File: src/rtl/uart_frame_parser.sv
// uart_frame_parser: turns the UART receiver's byte strobe into checked
// command frames (0x55 0xAA, LEN, payload, checksum). The payload is buffered
// and, if the checksum matches, replayed downstream as a valid/ready byte
// stream with a last-byte marker.
module uart_frame_parser #(
    parameter int CLK_FRE     = 50,
    parameter int MAX_LEN     = 16,
    parameter int TIMEOUT_CYC = CLK_FRE * 1000
) (
    input  logic       clk,
    input  logic       rst_n,
    input  logic       in_valid,
    input  logic [7:0] in_data,
    output logic       m_valid,
    input  logic       m_ready,
    output logic [7:0] m_data,
    output logic       m_last,
    output logic [7:0] frame_len,
    output logic       frame_ok,
    output logic       frame_err,
    output logic       overrun
);

    localparam int            AW        = (MAX_LEN > 1) ? $clog2(MAX_LEN) : 1;
    localparam int            TW        = $clog2(TIMEOUT_CYC + 1);
    localparam logic [TW-1:0] TMO_LAST  = TW'(TIMEOUT_CYC - 1);
    localparam logic [7:0]    MAX_LEN_B = 8'(MAX_LEN);

    typedef enum logic [2:0] {
        ST_HUNT0,
        ST_HUNT1,
        ST_LEN,
        ST_PAYLOAD,
        ST_CSUM,
        ST_OUT
    } state_e;

    state_e        state_q,      state_d;
    logic          prev_valid_q, prev_valid_d;
    logic [7:0]    sum_q,        sum_d;
    logic [7:0]    wr_idx_q,     wr_idx_d;
    logic [7:0]    rd_idx_q,     rd_idx_d;
    logic [7:0]    frame_len_q,  frame_len_d;
    logic [TW-1:0] tmo_q,        tmo_d;
    logic          m_valid_q,    m_valid_d;
    logic [7:0]    m_data_q,     m_data_d;
    logic          m_last_q,     m_last_d;
    logic          frame_ok_q,   frame_ok_d;
    logic          frame_err_q,  frame_err_d;
    logic          overrun_q,    overrun_d;

    logic [7:0]    pay_mem_q [MAX_LEN];
    logic          mem_we;
    logic          byte_stb;
    logic          tmo_active;
    logic [7:0]    rd_nxt;
    logic [7:0]    mem_cur;
    logic [7:0]    mem_nxt;

    // The receiver holds in_valid for several cycles; only its rising edge is a byte.
    assign byte_stb   = in_valid & ~prev_valid_q;
    assign tmo_active = (state_q == ST_HUNT1) || (state_q == ST_LEN) ||
                        (state_q == ST_PAYLOAD) || (state_q == ST_CSUM);
    assign rd_nxt     = rd_idx_q + 8'd1;
    assign mem_cur    = pay_mem_q[rd_idx_q[AW-1:0]];
    assign mem_nxt    = pay_mem_q[rd_nxt[AW-1:0]];

    // Next-state logic: frame parsing, timeout, and output-stream sequencing.
    always_comb begin
        // NOTE: every variable gets a default before any branch so no path can infer a latch.
        state_d      = state_q;
        prev_valid_d = in_valid;
        sum_d        = sum_q;
        wr_idx_d     = wr_idx_q;
        rd_idx_d     = rd_idx_q;
        frame_len_d  = frame_len_q;
        m_valid_d    = m_valid_q;
        m_data_d     = m_data_q;
        m_last_d     = m_last_q;
        frame_ok_d   = 1'b0;
        frame_err_d  = 1'b0;
        overrun_d    = 1'b0;
        mem_we       = 1'b0;

        // A byte always clears the timer, so it wins over a same-cycle expiry.
        if (byte_stb || !tmo_active) begin
            tmo_d = '0;
        end else begin
            tmo_d = tmo_q + 1'b1;
        end

        case (state_q)
            ST_HUNT0: begin
                if (byte_stb && in_data == 8'h55) state_d = ST_HUNT1;
            end
            ST_HUNT1: begin
                if (byte_stb) begin
                    if (in_data == 8'hAA)      state_d = ST_LEN;
                    else if (in_data != 8'h55) state_d = ST_HUNT0;
                end
            end
            ST_LEN: begin
                if (byte_stb) begin
                    if (in_data == 8'd0 || in_data > MAX_LEN_B) begin
                        frame_err_d = 1'b1;
                        state_d     = ST_HUNT0;
                    end else begin
                        frame_len_d = in_data;
                        sum_d       = in_data;
                        wr_idx_d    = 8'd0;
                        state_d     = ST_PAYLOAD;
                    end
                end
            end
            ST_PAYLOAD: begin
                if (byte_stb) begin
                    mem_we   = 1'b1;
                    sum_d    = sum_q + in_data;
                    wr_idx_d = wr_idx_q + 8'd1;
                    if (wr_idx_q == frame_len_q - 8'd1) state_d = ST_CSUM;
                end
            end
            ST_CSUM: begin
                if (byte_stb) begin
                    if (in_data == sum_q) begin
                        frame_ok_d = 1'b1;
                        rd_idx_d   = 8'd0;
                        state_d    = ST_OUT;
                    end else begin
                        frame_err_d = 1'b1;
                        state_d     = ST_HUNT0;
                    end
                end
            end
            ST_OUT: begin
                // Bytes arriving while the buffer drains are dropped, never parsed.
                overrun_d = byte_stb;
                if (!m_valid_q) begin
                    // First cycle after frame_ok: present byte 0.
                    m_valid_d = 1'b1;
                    m_data_d  = mem_cur;
                    m_last_d  = (rd_idx_q == frame_len_q - 8'd1);
                end else if (m_ready) begin
                    if (m_last_q) begin
                        m_valid_d = 1'b0;
                        m_data_d  = 8'd0;
                        m_last_d  = 1'b0;
                        rd_idx_d  = 8'd0;
                        state_d   = ST_HUNT0;
                    end else begin
                        rd_idx_d = rd_nxt;
                        m_data_d = mem_nxt;
                        m_last_d = (rd_nxt == frame_len_q - 8'd1);
                    end
                end
            end
            default: state_d = ST_HUNT0;
        endcase

        // Inter-byte timeout abandons a partial frame.
        if (!byte_stb && tmo_active && tmo_q == TMO_LAST) begin
            frame_err_d = 1'b1;
            state_d     = ST_HUNT0;
            tmo_d       = '0;
        end
    end

    // State and registered outputs; reset discards any frame in progress.
    always_ff @(posedge clk or negedge rst_n) begin
        if (!rst_n) begin
            state_q      <= ST_HUNT0;
            prev_valid_q <= 1'b0;
            sum_q        <= 8'd0;
            wr_idx_q     <= 8'd0;
            rd_idx_q     <= 8'd0;
            frame_len_q  <= 8'd0;
            tmo_q        <= '0;
            m_valid_q    <= 1'b0;
            m_data_q     <= 8'd0;
            m_last_q     <= 1'b0;
            frame_ok_q   <= 1'b0;
            frame_err_q  <= 1'b0;
            overrun_q    <= 1'b0;
        end else begin
            // NOTE: non-blocking assignments so every flop samples the pre-edge values.
            state_q      <= state_d;
            prev_valid_q <= prev_valid_d;
            sum_q        <= sum_d;
            wr_idx_q     <= wr_idx_d;
            rd_idx_q     <= rd_idx_d;
            frame_len_q  <= frame_len_d;
            tmo_q        <= tmo_d;
            m_valid_q    <= m_valid_d;
            m_data_q     <= m_data_d;
            m_last_q     <= m_last_d;
            frame_ok_q   <= frame_ok_d;
            frame_err_q  <= frame_err_d;
            overrun_q    <= overrun_d;
        end
    end

    // Payload buffer write port.
    // NOTE: the buffer has no reset; it is always written before it is read.
    always_ff @(posedge clk) begin
        if (mem_we) pay_mem_q[wr_idx_q[AW-1:0]] <= in_data;
    end

    assign m_valid   = m_valid_q;
    assign m_data    = m_data_q;
    assign m_last    = m_last_q;
    assign frame_len = frame_len_q;
    assign frame_ok  = frame_ok_q;
    assign frame_err = frame_err_q;
    assign overrun   = overrun_q;

endmodule

File: config.mk
export PLATFORM = ihp-sg13g2
export DESIGN_NAME = uart_frame_parser
export DESIGN_NICKNAME = d
export VERILOG_FILES = /design/src/rtl/uart_frame_parser.sv
export SDC_FILE = /design/constraint.sdc
export NUM_CORES = 1
export LEC_CHECK = 0
export BUFFER_PORTS_ARGS = -buffer_cell sg13g2_buf_2
export CAP_MARGIN = 20
export CORE_MARGIN = 30
export CORE_UTILIZATION = 60
export DETAILED_ROUTE_END_ITERATION = 10
export GPL_TIMING_DRIVEN = 0
export HOLD_SLACK_MARGIN = 0.08
export PLACE_DENSITY = 0.8
export SYNTH_ARGS = -nofsm -noshare
export SYNTH_HDL_FRONTEND = slang
export SYNTH_SLANG_ARGS = --single-unit
export TNS_END_PERCENT = 5
File: constraint.sdc
create_clock -name clk -period 3.1 [get_ports clk]
set_input_delay 0.775 -clock clk [delete_from_list [all_inputs] [get_ports clk]]
set_output_delay 0.775 -clock clk [all_outputs]
set_load 0.1 [all_outputs]
File: ihp-sg13g2_excerpts/config.mk
# Excerpt of ihp-sg13g2/config.mk
# The design's config.mk overrides what is set with ?=.
export DONT_USE_CELLS += \
sg13g2_lgcp_1 \
sg13g2_sighold \
sg13g2_slgcp_1 \
sg13g2_dfrbp_2
export MIN_ROUTING_LAYER    ?= Metal2
export MAX_ROUTING_LAYER    ?= Metal5
File: ihp-sg13g2_excerpts/tech.lef
# Excerpt of ihp-sg13g2/lef/sg13g2_tech.lef
LAYER Metal1
  TYPE ROUTING ;
  DIRECTION HORIZONTAL ;
  PITCH 0.42 ;
  WIDTH 0.16 ;
END Metal1
LAYER Metal2
  TYPE ROUTING ;
  DIRECTION VERTICAL ;
  PITCH 0.48 ;
  WIDTH 0.20 ;
END Metal2
LAYER Metal3
  TYPE ROUTING ;
  DIRECTION HORIZONTAL ;
  PITCH 0.42 ;
  WIDTH 0.20 ;
END Metal3
LAYER Metal4
  TYPE ROUTING ;
  DIRECTION VERTICAL ;
  PITCH 0.48 ;
  WIDTH 0.20 ;
END Metal4
LAYER Metal5
  TYPE ROUTING ;
  DIRECTION HORIZONTAL ;
  PITCH 0.42 ;
  WIDTH 0.20 ;
END Metal5
# Excerpt of ihp-sg13g2/lef/sg13g2_stdcell.lef
SITE CoreSite
  CLASS CORE ;
  SIZE 0.48 BY 3.78 ;
END CoreSite
File: ihp-sg13g2_excerpts/setRC.tcl
# Excerpt of ihp-sg13g2/setRC.tcl
# kohm/um and pF/um, for estimates until the routed wires are extracted.
set_layer_rc -layer Metal2 -resistance 2.53519E-03 -capacitance 1.69121E-04
set_layer_rc -layer Metal3 -resistance 1.54329E-03 -capacitance 1.82832E-04
set_layer_rc -layer Metal4 -resistance 6.31424E-04 -capacitance 1.66454E-04
set_layer_rc -layer Metal5 -resistance 6.84051E-04 -capacitance 8.57431E-05
set_wire_rc -signal -resistance 2.07259E-03 -capacitance 1.73072E-04
set_wire_rc -clock -resistance 2.48603E-03 -capacitance 1.44812E-04
File: ihp-sg13g2_excerpts/cells.lib
/* An excerpt, not the whole library; the values are those that the flow read. Cells: for some kinds
   of gate, the type with the most instances after synthesis of run 1. It also covers part of the
   worst setup path after layout of run 1. Delay tables are given for some arcs of that path, cut to
   the rows and columns near its slews and loads. Where several tables fit an arc's edges, the
   slowest sets its delay; tables that set no delay on this path are left out. The other tables are
   samples, cut to their first index points. Everything else is left out. */
/* ihp-sg13g2/lib/sg13g2_stdcell_typ_1p20V_25C.lib */
library (sg13g2_stdcell_typ_1p20V_25C) {
  delay_model : table_lookup;
  capacitive_load_unit (1,pf);
  leakage_power_unit : "1pW";
  time_unit : "1ns";
  voltage_unit : "1V";
  nom_temperature : 25;
  nom_voltage : 1.2;
  operating_conditions (sg13g2_stdcell_typ_1p20V_25C) {
    process : 1;
    temperature : 25;
    voltage : 1.2;
  }
  power_lut_template (POWER_7x7ds1) {
    variable_1 : input_transition_time;
    variable_2 : total_output_net_capacitance;
  }
  lu_table_template (TIMING_DELAY_7x7ds1) {
    variable_1 : input_net_transition;
    variable_2 : total_output_net_capacitance;
  }
  power_lut_template (passive_POWER_7x1ds1) {
    variable_1 : input_transition_time;
  }
  cell (sg13g2_a21oi_1) {
    area : 9.072;
    pin (Y) {
      direction : "output";
      function : "!((A1*A2)+B1)";
      max_capacitance : 0.3;
      timing () {
        related_pin : "A2";
        timing_sense : negative_unate;
        timing_type : combinational;
        cell_rise (TIMING_DELAY_7x7ds1) {
          index_1 ("0.174, 0.3294, 0.6408");
          index_2 ("0.001, 0.0234");
          values ( \
            "0.100136, 0.247476", \
            "0.12236, 0.296557", \
            "0.149599, 0.375366" \
          );
        }
      }
      timing () {
        related_pin : "B1";
        timing_sense : negative_unate;
        timing_type : combinational;
        when : "(A1 * !A2)";
        cell_fall (TIMING_DELAY_7x7ds1) {
          index_1 ("0.0186, 0.0966, 0.174");
          index_2 ("0.001, 0.0234");
          values ( \
            "0.0222611, 0.0743531", \
            "0.0440485, 0.120523", \
            "0.0556424, 0.155019" \
          );
        }
      }
    }
    pin (A1) {
      direction : "input";
      capacitance : 0.00301392;
    }
    pin (A2) {
      direction : "input";
      capacitance : 0.00304949;
    }
    pin (B1) {
      direction : "input";
      capacitance : 0.00287829;
    }
  }
  cell (sg13g2_a22oi_1) {
    area : 10.8486;
    pin (Y) {
      direction : "output";
      function : "!((A1*A2)+(B1*B2))";
      max_capacitance : 0.3;
      timing () {
        related_pin : "A1";
        timing_sense : negative_unate;
        timing_type : combinational;
        when : "(A2 * B1)";
        cell_fall (TIMING_DELAY_7x7ds1) {
          index_1 ("0.0966, 0.174, 0.3294");
          index_2 ("0.001, 0.0234");
          values ( \
            "0.0760862, 0.181709", \
            "0.0964667, 0.219119", \
            "0.125164, 0.278817" \
          );
        }
      }
    }
    pin (A1) {
      direction : "input";
      capacitance : 0.00310361;
    }
    pin (A2) {
      direction : "input";
      capacitance : 0.00309569;
    }
    pin (B1) {
      direction : "input";
      capacitance : 0.00303787;
    }
    pin (B2) {
      direction : "input";
      capacitance : 0.00301539;
    }
  }
  cell (sg13g2_and2_1) {
    area : 9.072;
    pin (X) {
      direction : "output";
      function : "(A*B)";
      max_capacitance : 0.3;
      timing () {
        related_pin : "A";
        timing_sense : positive_unate;
        timing_type : combinational;
        cell_rise (TIMING_DELAY_7x7ds1) {
          index_1 ("0.3294, 0.6408");
          index_2 ("0.001, 0.0234");
          values ( \
            "0.149466, 0.222967", \
            "0.189275, 0.270038" \
          );
        }
      }
    }
    pin (A) {
      direction : "input";
      capacitance : 0.00254256;
    }
    pin (B) {
      direction : "input";
      capacitance : 0.00253612;
    }
  }
  cell (sg13g2_buf_1) {
    area : 7.2576;
    pin (X) {
      direction : "output";
      function : "A";
      max_capacitance : 0.3;
      timing () {
        related_pin : "A";
        timing_sense : positive_unate;
        timing_type : combinational;
        cell_rise (TIMING_DELAY_7x7ds1) {
          index_1 ("0.0186, 0.0966, 0.174");
          index_2 ("0.039, 0.0648, 0.108, 0.18");
          values ( \
            "0.158891, 0.230819, 0.350969, 0.551218", \
            "0.192875, 0.26469, 0.385024, 0.585176", \
            "0.214343, 0.286279, 0.406452, 0.606907" \
          );
        }
      }
    }
    pin (A) {
      direction : "input";
      capacitance : 0.00226339;
    }
  }
  cell (sg13g2_dfrbpq_1) {
    area : 48.9888;
    cell_leakage_power : 510.516;
    pin (Q) {
      direction : "output";
      function : "IQ";
      max_capacitance : 0.3;
      timing () {
        related_pin : "CLK";
        timing_sense : non_unate;
        timing_type : rising_edge;
        cell_rise (TIMING_DELAY_7x7ds1) {
          index_1 ("0.0186, 0.0966, 0.174");
          index_2 ("0.001, 0.0234, 0.039");
          values ( \
            "0.156312, 0.221556, 0.264872", \
            "0.193883, 0.259702, 0.303134", \
            "0.219552, 0.28525, 0.328671" \
          );
        }
      }
    }
    pin (CLK) {
      direction : "input";
      capacitance : 0.00276968;
      internal_power () {
        rise_power (passive_POWER_7x1ds1) {
          index_1 ("0.0186, 0.0966, 0.174");
          values ( \
            "0.0110468, 0.0106605, 0.0106869" \
          );
        }
      }
    }
    pin (D) {
      direction : "input";
      capacitance : 0.00141962;
    }
    pin (RESET_B) {
      direction : "input";
      capacitance : 0.00508666;
    }
    ff (IQ,IQN) {
      clear : "RESET_B'";
      clocked_on : "CLK";
      next_state : "D";
    }
  }
  cell (sg13g2_mux2_1) {
    area : 18.144;
    cell_leakage_power : 246.339;
    pin (X) {
      direction : "output";
      function : "(!S*A0)+(S*A1)";
      max_capacitance : 0.3;
      internal_power () {
        related_pin : "S";
        rise_power (POWER_7x7ds1) {
          index_1 ("0.0186, 0.0966, 0.174");
          index_2 ("0.001, 0.0234");
          values ( \
            "0.00907677, 0.00945737", \
            "0.00898543, 0.00934673", \
            "0.00895423, 0.00924473" \
          );
        }
      }
    }
    pin (A0) {
      direction : "input";
      capacitance : 0.00278055;
    }
    pin (A1) {
      direction : "input";
      capacitance : 0.00288461;
    }
    pin (S) {
      direction : "input";
      capacitance : 0.00505031;
    }
  }
  cell (sg13g2_o21ai_1) {
    area : 9.072;
    cell_leakage_power : 126.64;
    pin (Y) {
      direction : "output";
      function : "!((A1+A2)*B1)";
      max_capacitance : 0.3;
      timing () {
        related_pin : "A2";
        timing_sense : negative_unate;
        timing_type : combinational;
        cell_rise (TIMING_DELAY_7x7ds1) {
          index_1 ("0.0186, 0.0966, 0.174, 0.3294");
          index_2 ("0.001, 0.0234");
          values ( \
            "0.0584838, 0.216364", \
            "0.0878974, 0.251992", \
            "0.108542, 0.286795", \
            "0.138326, 0.351492" \
          );
        }
      }
    }
    pin (A1) {
      direction : "input";
      capacitance : 0.00337155;
    }
    pin (A2) {
      direction : "input";
      capacitance : 0.0033406;
    }
    pin (B1) {
      direction : "input";
      capacitance : 0.00320963;
    }
  }
}
-- The excerpt's cells in the synthesized netlist of run 1
- instances and area (cell type ; count ; total area (um^2)):
    dfrbpq_1 ; 193 ; 9454.8
    mux2_1 ; 111 ; 2014.0
    o21ai_1 ; 92 ; 834.6
    buf_1 ; 61 ; 442.7
    a21oi_1 ; 43 ; 390.1
    and2_1 ; 21 ; 190.5
    a22oi_1 ; 19 ; 206.1
    types not in the excerpt (28) ; 509 ; 6764.1
    all cells ; 1049 ; 20297.0

-- Slew, load and delay along the final worst setup path of run 1
Loads are pin plus wire capacitance. Wire resistance can move a delay away from a plain table lookup.
- path kind: register -> register
- clock arrival at the launching flip-flop: 0.3749 ns
- arcs (cell type ; arc ; transitions ; wire delay to the input (ns) ; input slew (ns) ; fanout ; load capacitance (pF) ; cell delay (ns)):
    dfrbpq_1 ; CLK to Q ; rise to rise ; 0.0000 ; 0.0288 ; 1 ; 0.0044 ; 0.1710
    buf_2 ; A to X ; rise to rise ; 0.0001 ; 0.0292 ; 7 ; 0.0387 ; 0.1185
    buf_2 ; A to X ; rise to rise ; 0.0008 ; 0.0877 ; 3 ; 0.0354 ; 0.1422
    buf_1 ; A to X ; rise to rise ; 0.0007 ; 0.0820 ; 8 ; 0.0896 ; 0.3261
    buf_2 ; A to X ; rise to rise ; 0.0020 ; 0.3675 ; 3 ; 0.0450 ; 0.2329
    buf_1 ; A to X ; rise to rise ; 0.0002 ; 0.1068 ; 8 ; 0.1086 ; 0.3882
    buf_2 ; A to X ; rise to rise ; 0.0013 ; 0.4430 ; 3 ; 0.0301 ; 0.2209
    buf_1 ; A to X ; rise to rise ; 0.0001 ; 0.0812 ; 8 ; 0.0841 ; 0.3105
    and2_1 ; A to X ; rise to rise ; 0.0007 ; 0.3454 ; 1 ; 0.0042 ; 0.1619
    a21oi_1 ; B1 to Y ; rise to fall ; 0.0000 ; 0.0415 ; 1 ; 0.0091 ; 0.0500
    o21ai_1 ; A2 to Y ; fall to rise ; 0.0001 ; 0.1051 ; 1 ; 0.0055 ; 0.1231
    a22oi_1 ; A1 to Y ; rise to fall ; 0.0000 ; 0.1046 ; 1 ; 0.0225 ; 0.1811
    a21oi_1 ; A2 to Y ; fall to rise ; 0.0006 ; 0.2080 ; 1 ; 0.0023 ; 0.1137
- arrival: 2.9220 ns
- data required time: 3.3518 ns
- setup slack: 0.4298 ns

==> results of run 1 <==
-- flip-flops by register name (all words and copies together), names as in the netlist, 3 cells and up --
| signal | count |
|---|---|
| pay_mem_q | 128 |
| tmo_q | 16 |
| frame_len | 8 |
| m_data | 8 |
| rd_idx_q | 8 |
| sum_q | 8 |
| wr_idx_q | 8 |
| state_q | 3 |
-- synthesized netlist by cell type (10+ instances only) --
cell	number	area, sq um
mux4_1	67	2550
nor3_1	31	281
nor2_1	65	472
nand2b_1	21	191
dfrbpq_1	193	9450
mux2_1	111	2010
inv_1	28	152
nand2_1	75	544
or2_1	10	90.7
nor2b_1	13	118
nor4_1	10	109
nand4_1	14	152
a21oi_1	43	390
and2_1	21	191
buf_1	61	443
xnor2_1	28	406
o21ai_1	92	835
buf_2	42	381
nand3_1	32	290
xor2_1	16	232
a22oi_1	19	206
-- power by group --
group          internal, W  switching [W]
Sequential         0.00341      0.0000182
Combinational    0.0000963       0.000224
Clock              0.00153       0.000773
Total              0.00504        0.00101
-- stage by stage --
stage	std cells	util, %	power, W	cell area, sq um	hold WS, ns
after floorplan	1176	-	0.00367	21200	0.272
after global placement	1200	64.4	0.00375	21400	0.282
after detailed placement	1285	66.3	0.00377	22100	0.293
after CTS	1335	70.8	0.00605	23600	0.302
after global routing	1335	70.8	0.00618	23600	0.315
final	1335	70.8	0.00606	23600	0.299
-- area by class of cell --
class,count,area [sq um]
clock inverters,1,5.44
plain buffers,112,973
repair buffers,109,835
multi-input cells,715,9710
clock buffers,49,1500
tie cells,128,929
inverters,28,152
flip-flops and latches,193,9450
fillers,1409,9710
-- worst paths after layout --
kind / start / endpoint / slack, ns / depth (start not counted)
setup / recovery: rd_idx_q[1] / m_data[5] / 0.43 / 12
min in group asynchronous: rst_n / frame_len[6] / 0.88 / 3
hold reg to reg: m_data[7] / m_data[7] / 0.30 / 2
setup reg to reg: rd_idx_q[1] / m_data[5] / 0.43 / 12
hold / removal: m_data[7] / m_data[7] / 0.30 / 2
max in group asynchronous: rst_n / frame_len[1] / 1.62 / 5
-- cell families after synthesis --
| group | Yosys count | synth area share, % |
|---|---|---|
| AOI/OAI and AO/OA | 173 | 8.33 |
| other | 1 | 0.0358 |
| xor gates and xnor gates | 44 | 3.15 |
| DFF | 193 | 46.6 |
| muxes | 178 | 22.5 |
| buffers and inverters | 140 | 5.54 |
| and+or+nand+nor | 320 | 13.9 |
-- per-layer routing --
metal	global-route usage [%]	wire length, um	vias up
Metal5	0	24	-
Metal2	24.6	22000	4310
Metal4	0.914	3420	4
Metal3	16.3	20400	467
Metal1	-	-	4418
-- worst min-delay path: cells and delay by family (launching register included) --
family / cells / cell delay [ns]
AO/OA/AOI/OAI: 1 / 0.03
flip-flops: 1 / 0.18
AND/OR/NAND/NOR: 1 / 0.06
==> summary.txt, run 1 <==
Floorplan
  – Starting density of the core: 61.0%
  – # IOs: 33
  – Rows: 48
  – Die Ht: 244 um
  – Tap cells: 0
  – Die Wd: 244 um
  – Die footprint: 59500 sq um
  – Core area: 33300 sq um

Synthesis
  – Seq/Total Area, Yosys: 46.6%
  – Post-Syn Instances: 1049
  – Synth cell types: 35
  – Syn avg cell area: 19.3 sq um
  – Ys flop type: dfrbpq_1
  – Syn Std Cell Area: 20300 sq um
  – Synth warn: 1
  – Synthesized flop and latch total: 193

Critical path
  – Worst EP required: 3.35 ns
  – Critical path type: reg -> reg
  – CP most frequent cell: buf_2
  – Crit path buffers/inverters: 7
  – Startpoint types: register
  – Critical Path Max Stage Delay: 0.39 ns
  – Worst-path cell chain: buf_2, buf_2, buf_1, buf_2, buf_1, buf_2, buf_1, and2_1, a21oi_1, o21ai_1, a22oi_1, a21oi_1
  – Crit path DAT: 2.92 ns
  – Setup crit end kind: register
  – Delay-heaviest family, CP: buffers and inverters
  – Slowest stage cell, crit path: buf_1
  – Critical Path Fanout Max: 8

Place
  – Gp weighted congestion: 0.477
  – Placement-stage worst setup slack: 0.499 ns
  – Buffers added on ports: 24
  – Placed wire-length estimate: 34200 um

Timing
  – Fmax: 375 MHz
  – Fin. Hold Viols: 0
  – Crit path time final: 2.67 ns
  – Setup WS post-layout: 0.430 ns
  – RSZ-0062 raised after global routing: false
  – Final Skew: 0.0110 ns
  – Final setup fails: 0
  – Max-fanout violation count: 1
  – Worst slew pin tran: 0.572 ns
  – Worst slew margin: 77.2%
  – Pins Over Slew Limit: 0
  – Fin crit share: 86.1%
  – Setup TNS: 0 ns

Clocking
  – Sink Count: 193
  – Setup bufs post-CTS: 0
  – Root buffer cell: buf_8
  – Clock transition at path regs: 0.03 ns
  – CTS Buf Count: 49
  – Skew-Pair Late Insertion Delay: 0.38 ns
  – TritonCTS clock tree: built
  – H-tree depth: 5
  – PostCTS Resize Cnt: 0
  – Longest Clk Path Bufs: 3
  – Hold-fix buffers, CTS: 0

Global route
  – Initial antenna violation count: 0
  – Vias in the first global route: 9092
  – GRT Util Overall: 10.2%
  – First-pass GRT wire length: 68300 um
  – Largest net degree at the start of global routing: 17
  – Total grt overflow: 0

Finish
  – N_diodes: 0
  – Layout cell share with drive strength beyond 1: 9.89%
  – # nets final: 1348
  – Synthesis-to-finish area growth: 16.1%
  – Most frequent cells in the layout: dfrbpq_1, buf_1, tiehi
  – Most common cell after layout, fill and taps aside: dfrbpq_1

Run status
  – Status: complete, but fails checks
  – Violated checks: fanout limit

Route
  – DRT Pass-1 Iters: 4
  – First DRT Iteration DRCs: 720
  – Via density: 6.89
  – Final wirelength: 45800 um
  – Via Count: 9199
  – Post-route DRC: 0
  – Antenna-violating nets left: 0
  – Avg WL per Cell: 34.3 um

Power and ir drop
  – Max VDD drop: 0.00273 V
  – PwrDens: 257 nW/um^2
  – Leakage Power: 762 nW

Min path
  – Hold Crit Class: reg -> reg

Run
  – MaxCap Viol Count: 0
Note: power is estimated with default switching activity, not from simulation.
==> inputs of run 2 (changes only) <==
--- a/config.mk
+++ b/config.mk
@@ -7,12 +7,14 @@
 export LEC_CHECK = 0
 export BUFFER_PORTS_ARGS = -buffer_cell sg13g2_buf_2
 export CAP_MARGIN = 20
+export CELL_PAD_IN_SITES_DETAIL_PLACEMENT = 1
+export CELL_PAD_IN_SITES_GLOBAL_PLACEMENT = 2
 export CORE_MARGIN = 30
-export CORE_UTILIZATION = 60
+export CORE_UTILIZATION = 48
 export DETAILED_ROUTE_END_ITERATION = 10
 export GPL_TIMING_DRIVEN = 0
 export HOLD_SLACK_MARGIN = 0.08
-export PLACE_DENSITY = 0.8
+export PLACE_DENSITY_LB_ADDON = 0.1
 export SYNTH_ARGS = -nofsm -noshare
 export SYNTH_HDL_FRONTEND = slang
 export SYNTH_SLANG_ARGS = --single-unit
==> run 2 against run 1 <==
Net effect:
- the run still ends with fanout limit unresolved
- clock-buffer cell count did not move
- design area barely moved
- sequential power barely moved
- combinational power rose by 1%
- critical endpoint is now m_data[1]
- largest power group unchanged
==> summary.txt, run 2 (synthesis gave the netlist of run 1 again) <==
Clocking
  – Hold-fix buffers, CTS: 0
  – Skew-Pair Late Insertion Delay: 0.38 ns
  – CTS Buf Count: 49
  – Longest Clk Path Bufs: 3
  – TritonCTS clock tree: built
  – Setup bufs post-CTS: 0
  – Clock transition at path regs: 0.03 ns
  – H-tree depth: 5
  – Root buffer cell: buf_8
  – Sink Count: 193
  – PostCTS Resize Cnt: 0

Timing
  – Fin. Hold Viols: 0
  – Worst slew pin tran: 0.666 ns
  – Setup TNS: 0 ns
  – Worst slew margin: 73.5%
  – RSZ-0062 raised after global routing: false
  – Max-fanout violation count: 1
  – Final Skew: 0.00834 ns
  – Crit path time final: 2.81 ns
  – Fmax: 356 MHz
  – Pins Over Slew Limit: 0
  – Fin crit share: 90.5%
  – Final setup fails: 0

Finish
  – Synthesis-to-finish area growth: 16.0%
  – # nets final: 1346
  – N_diodes: 0
  – Most frequent cells in the layout: dfrbpq_1, buf_1, tiehi
  – Largest register FFs: 128
  – Final Non-Filler Cells: 1333
  – Most common cell after layout, fill and taps aside: dfrbpq_1
  – Layout cell share with drive strength beyond 1: 9.90%

Floorplan
  – Rows: 54
  – Tap cells: 0
  – Die Ht: 266 um
  – Starting density of the core: 48.5%
  – Die footprint: 70600 sq um
  – # IOs: 33
  – Die Wd: 266 um
  – Core area: 41800 sq um

Route
  – DRT Pass-1 Iters: 4
  – Via density: 6.67
  – Via Count: 8885
  – Avg WL per Cell: 37.9 um
  – First DRT Iteration DRCs: 452
  – Antenna-violating nets left: 0
  – Final wirelength: 50500 um
  – Post-route DRC: 0

Power and ir drop
  – Leakage Power: 1160 nW
  – PwrDens: 259 nW/um^2
  – Max VDD drop: 0.00255 V

Global route
  – Total grt overflow: 0
  – First-pass GRT wire length: 74900 um
  – Initial antenna violation count: 0
  – Vias in the first global route: 9505
  – GRT Util Overall: 9.58%
  – Largest net degree at the start of global routing: 17

Run status
  – Violated checks: fanout limit
  – Status: complete, but fails checks

Critical path
  – Critical path type: reg -> reg
  – Crit path DAT: 3.05 ns
  – CP most frequent cell: buf_2
  – Critical Path Max Stage Delay: 0.42 ns
  – Worst-path cell chain: buf_2, buf_2, buf_1, buf_2, buf_1, buf_2, buf_1, mux4_1, a22oi_1, a21oi_1
  – Worst EP required: 3.35 ns
  – Startpoint types: register
  – Critical Path Fanout Max: 8
  – Setup crit end kind: register
  – Slowest stage cell, crit path: buf_1

Place
  – Gp weighted congestion: 0.465
  – Placed wire-length estimate: 38700 um
  – Inst Count DP: 1283
  – Buffers added on ports: 24

Run
  – MaxCap Viol Count: 0

Min path
  – Hold Crit Class: reg -> reg
==> run 2: changes by cell type in the layout (fill, tap and decap cells not counted) <==
| cell | before | now |
|---|---|---|
| buf_1 | 146 | 144 |
==> run 2: path summary, 6_finish.rpt <==
check,startpoint,end,slack [ns],cells past startpoint
max,rd_idx_q[1],m_data[1],0.29,10
min,pay_mem_q[14][3],pay_mem_q[14][3],0.30,2
max reg2reg,rd_idx_q[1],m_data[1],0.29,10
min reg2reg,pay_mem_q[14][3],pay_mem_q[14][3],0.30,2
max in group asynchronous,rst_n,tmo_q[13],1.06,6
min in group asynchronous,rst_n,sum_q[6],0.79,2
==> run 2: cell type report <==
cell class	count	area, sq um
Timing Repair Buffer	107	820
Fill cell	2584	18300
Multi-Input combinational cell	715	9710
Buffer	112	973
Clock inverter	1	5.44
Clock buffer	49	1500
Tie cell	128	929
Inverter	28	152
Sequential cell	193	9450
==> run 2: per-layer routing <==
metal	vias up	global-route usage (%)	routed length, um
Metal2	4279	22.8	25700
Metal1	4426	-	-
Metal3	180	15.7	23100
Metal5	-	0	0
Metal4	0	0.649	1720
==> run 2: report_power, final <==
part | internal (W) | switching, W
logic | 0.0000959 | 0.000228
clock network | 0.00153 | 0.000816
registers | 0.00341 | 0.0000178
total | 0.00504 | 0.00106
==> run 2: metrics by stage <==
stage | setup WS (ns) | util [%] | instance area (sq um) | total power [W] | hold slack, ns
after floorplan | 1.15 | - | 21200 | 0.00367 | 0.272
after detailed placement | 0.318 | 52.7 | 22000 | 0.00378 | 0.294
after global placement | 0.662 | 51.2 | 21400 | 0.00376 | 0.286
after global routing | 0.244 | 56.3 | 23500 | 0.00625 | 0.324
final | 0.294 | 56.3 | 23500 | 0.00610 | 0.300
after CTS | 0.382 | 56.3 | 23500 | 0.00611 | 0.303
==> run 2: worst max-delay path: cells and delay by family, from the launching register on <==
kind,cells,cell delay (ns)
buf+inv,7,1.85
compound gates,2,0.32
mux,1,0.31
flops,1,0.17
==> inputs of run 3 (changes only) <==
--- a/config.mk
+++ b/config.mk
@@ -15,6 +15,7 @@
 export GPL_TIMING_DRIVEN = 0
 export HOLD_SLACK_MARGIN = 0.08
 export PLACE_DENSITY_LB_ADDON = 0.1
+export REMOVE_ABC_BUFFERS = 1
 export SYNTH_ARGS = -nofsm -noshare
 export SYNTH_HDL_FRONTEND = slang
 export SYNTH_SLANG_ARGS = --single-unit
==> run 3 against run 2 <==
Net effect:
- the run still ends with fanout limit unresolved
- global-route usage decreased by 0.90 points
- clock skew decreased by 0.0014 ns
- first-iteration DRC count increased by 19%
- clock-buffer cell count unchanged
- combinational power decreased by 5%
- sequential share of layout area increased by 0.94 points
- power decreased by 0.47%
- design area decreased by 2.3%
- critical endpoint is now m_data[2]
- highest routed layer unchanged
==> summary.txt, run 3 (synthesis gave the netlist of run 1 again) <==
Place
  – Gp weighted congestion: 0.462
  – Placed cell area: 21500 sq um
  – Buffers added on ports: 32
  – Placed wire-length estimate: 34700 um

Route
  – Via Count: 8530
  – Via density: 6.68
  – Antenna-violating nets left: 0
  – Final wirelength: 46000 um
  – Wire length on Metal2: 24300 um
  – Avg WL per Cell: 36.0 um
  – First DRT Iteration DRCs: 537
  – DRT Pass-1 Iters: 4
  – Metal3 wire length: 20600 um
  – Metal4 wire length: 1030 um
  – Post-route DRC: 0

Timing
  – Fin. Hold Viols: 0
  – Final setup fails: 0
  – Max-fanout violation count: 1
  – Worst slew margin: 54.3%
  – Fin crit share: 87.8%
  – Pins Over Slew Limit: 0
  – Fmax: 367 MHz
  – Final Skew: 0.00695 ns
  – Worst slew pin tran: 1.14 ns
  – Crit path time final: 2.72 ns
  – RSZ-0062 raised after global routing: false

Floorplan
  – Core area: 41800 sq um
  – Tap cells: 0
  – Die footprint: 70600 sq um
  – Die Ht: 266 um
  – Starting density of the core: 48.5%
  – Rows: 54
  – # IOs: 33
  – Die Wd: 266 um

Critical path
  – Critical Path Fanout Max: 8
  – Delay-heaviest family, CP: buffers and inverters
  – Setup crit end kind: register
  – CP most frequent cell: buf_1
  – RR Startpoint: rd_idx_q[1]
  – Slowest stage cell, crit path: nand3_1
  – R2R setup slack: 0.38 ns
  – Startpoint types: register
  – Worst-path cell chain: buf_1, buf_1, buf_1, buf_1, nand3_1, xor2_1, buf_1, mux4_1, a22oi_1, a21oi_1
  – Crit path buffers/inverters: 5
  – Critical Path Stages: 10
  – Crit path DAT: 2.97 ns
  – Critical Path Max Stage Delay: 0.35 ns
  – Critical path type: reg -> reg
  – Worst EP required: 3.34 ns
  – Worst reg2reg path depth: 10
  – Crit path capture: m_data[2]
  – R2r endpoint: m_data[2]
  – Critical Path Start: rd_idx_q[1]

Finish
  – N_diodes: 0
  – Layout cell share with drive strength beyond 1: 7.05%
  – Most common cell after layout, fill and taps aside: dfrbpq_1
  – Post-route cell area: 23000 sq um
  – Largest register FFs: 128
  – Synthesis-to-finish area growth: 13.4%
  – # nets final: 1290
  – Most frequent cells in the layout: dfrbpq_1, buf_1, tiehi

Global route
  – Total grt overflow: 0
  – Initial antenna violation count: 0
  – Largest net degree at the start of global routing: 17
  – Vias in the first global route: 9075
  – GRT Util Overall: 8.68%
  – First-pass GRT wire length: 68500 um

Run status
  – Violated checks: fanout limit
  – Status: complete, but fails checks

Power and ir drop
  – Leakage Power: 1190 nW
  – Sequential share of power: 56.5%
  – Final Power: 0.00608 W
  – P_int: 0.00503 W
  – Clock power share: 38.4%
  – Max VDD drop: 0.00386 V
  – Sw frac: 17.2%
  – Power share of the combinational group: 5.1%
  – Switch Pwr: 0.00104 W
  – PwrDens: 264 nW/um^2

Clocking
  – TritonCTS clock tree: built
  – Longest Clk Path Bufs: 3
  – Clock transition at path regs: 0.03 ns
  – Skew-Pair Late Insertion Delay: 0.38 ns
  – Root buffer cell: buf_8
  – Setup bufs post-CTS: 0
  – CTS Buf Count: 49
  – Sink Count: 193
  – H-tree depth: 5

Run
  – MaxCap Viol Count: 0

Min path
  – Hold Crit Class: reg -> reg
==> run 3: changes by cell type in the layout (fill, tap and decap cells not counted), sizes merged <==
cell and change:
buf -56
==> run 3: power by group through the flow <==
stage / logic [W] / clock network [W] / registers [W]
finish: 0.000308 / 0.00233 / 0.00344
CTS: 0.000308 / 0.00235 / 0.00344
global route: 0.000340 / 0.00245 / 0.00344
detailed placement: 0.000307 / 0 / 0.00347
global placement: 0.000270 / 0 / 0.00348
floorplan: 0.000127 / 0 / 0.00352
==> run 3: repair_timing <==
| action | CTS | global route |
|---|---|---|
| hold buffers | 0 | 0 |
| gates resized for setup | 0 | 1 |
| endpoints found under the setup margin | 0 | 8 |
==> run 3: metrics by stage <==
step	setup slack [ns]	hold WS (ns)	util, %	instances	TNS [ns]
final	0.378	0.296	55.0	1277	0
after global routing	0.281	0.317	55.0	1277	0
after CTS	0.0483	0.297	55.0	1277	0
after detailed placement	-0.347	0.289	51.4	1227	-2.72
after global placement	-1.26	0.281	49.1	1096	-29.50
after floorplan	0.0735	0.272	-	1064	0
==> run 3: cell type report <==
type                    count  area (sq um)
inverters                  28           152
flip-flops and latches    193          9450
clock inverters             1          5.44
fillers                  2594         18800
tie cells                 128           929
repair buffers            163          1240
clock buffers              49          1500
multi-input cells         715          9720
==> run 3: layer usage <==
metal / up-vias / GRT usage (%) / part of all wire [%]
Metal4: 0 / 0.229 / 2.2
Metal5: - / 0 / 0
Metal2: 4101 / 21.5 / 53
Metal1: 4296 / - / -
Metal3: 133 / 13.8 / 45
==> run 3: worst min path at each step <==
| stage | slack (ns) | start | endpoint | cells after the start |
|---|---|---|---|---|
| floorplan | 0.27 | pay_mem_q[6][5] | pay_mem_q[6][5] | 2 |
| global placement | 0.28 | pay_mem_q[0][2] | pay_mem_q[0][2] | 2 |
| global route | 0.32 | pay_mem_q[4][5] | pay_mem_q[4][5] | 2 |
| finish | 0.30 | pay_mem_q[2][5] | pay_mem_q[2][5] | 2 |
| detailed placement | 0.29 | pay_mem_q[4][5] | pay_mem_q[4][5] | 2 |
| CTS | 0.30 | pay_mem_q[14][2] | pay_mem_q[14][2] | 2 |
==> run 3: tightest hold or removal path, cell delays in order (launching register included) <==
cell      delay [ns]
dfrbpq_1        0.18
nand2_1         0.04
o21ai_1         0.04
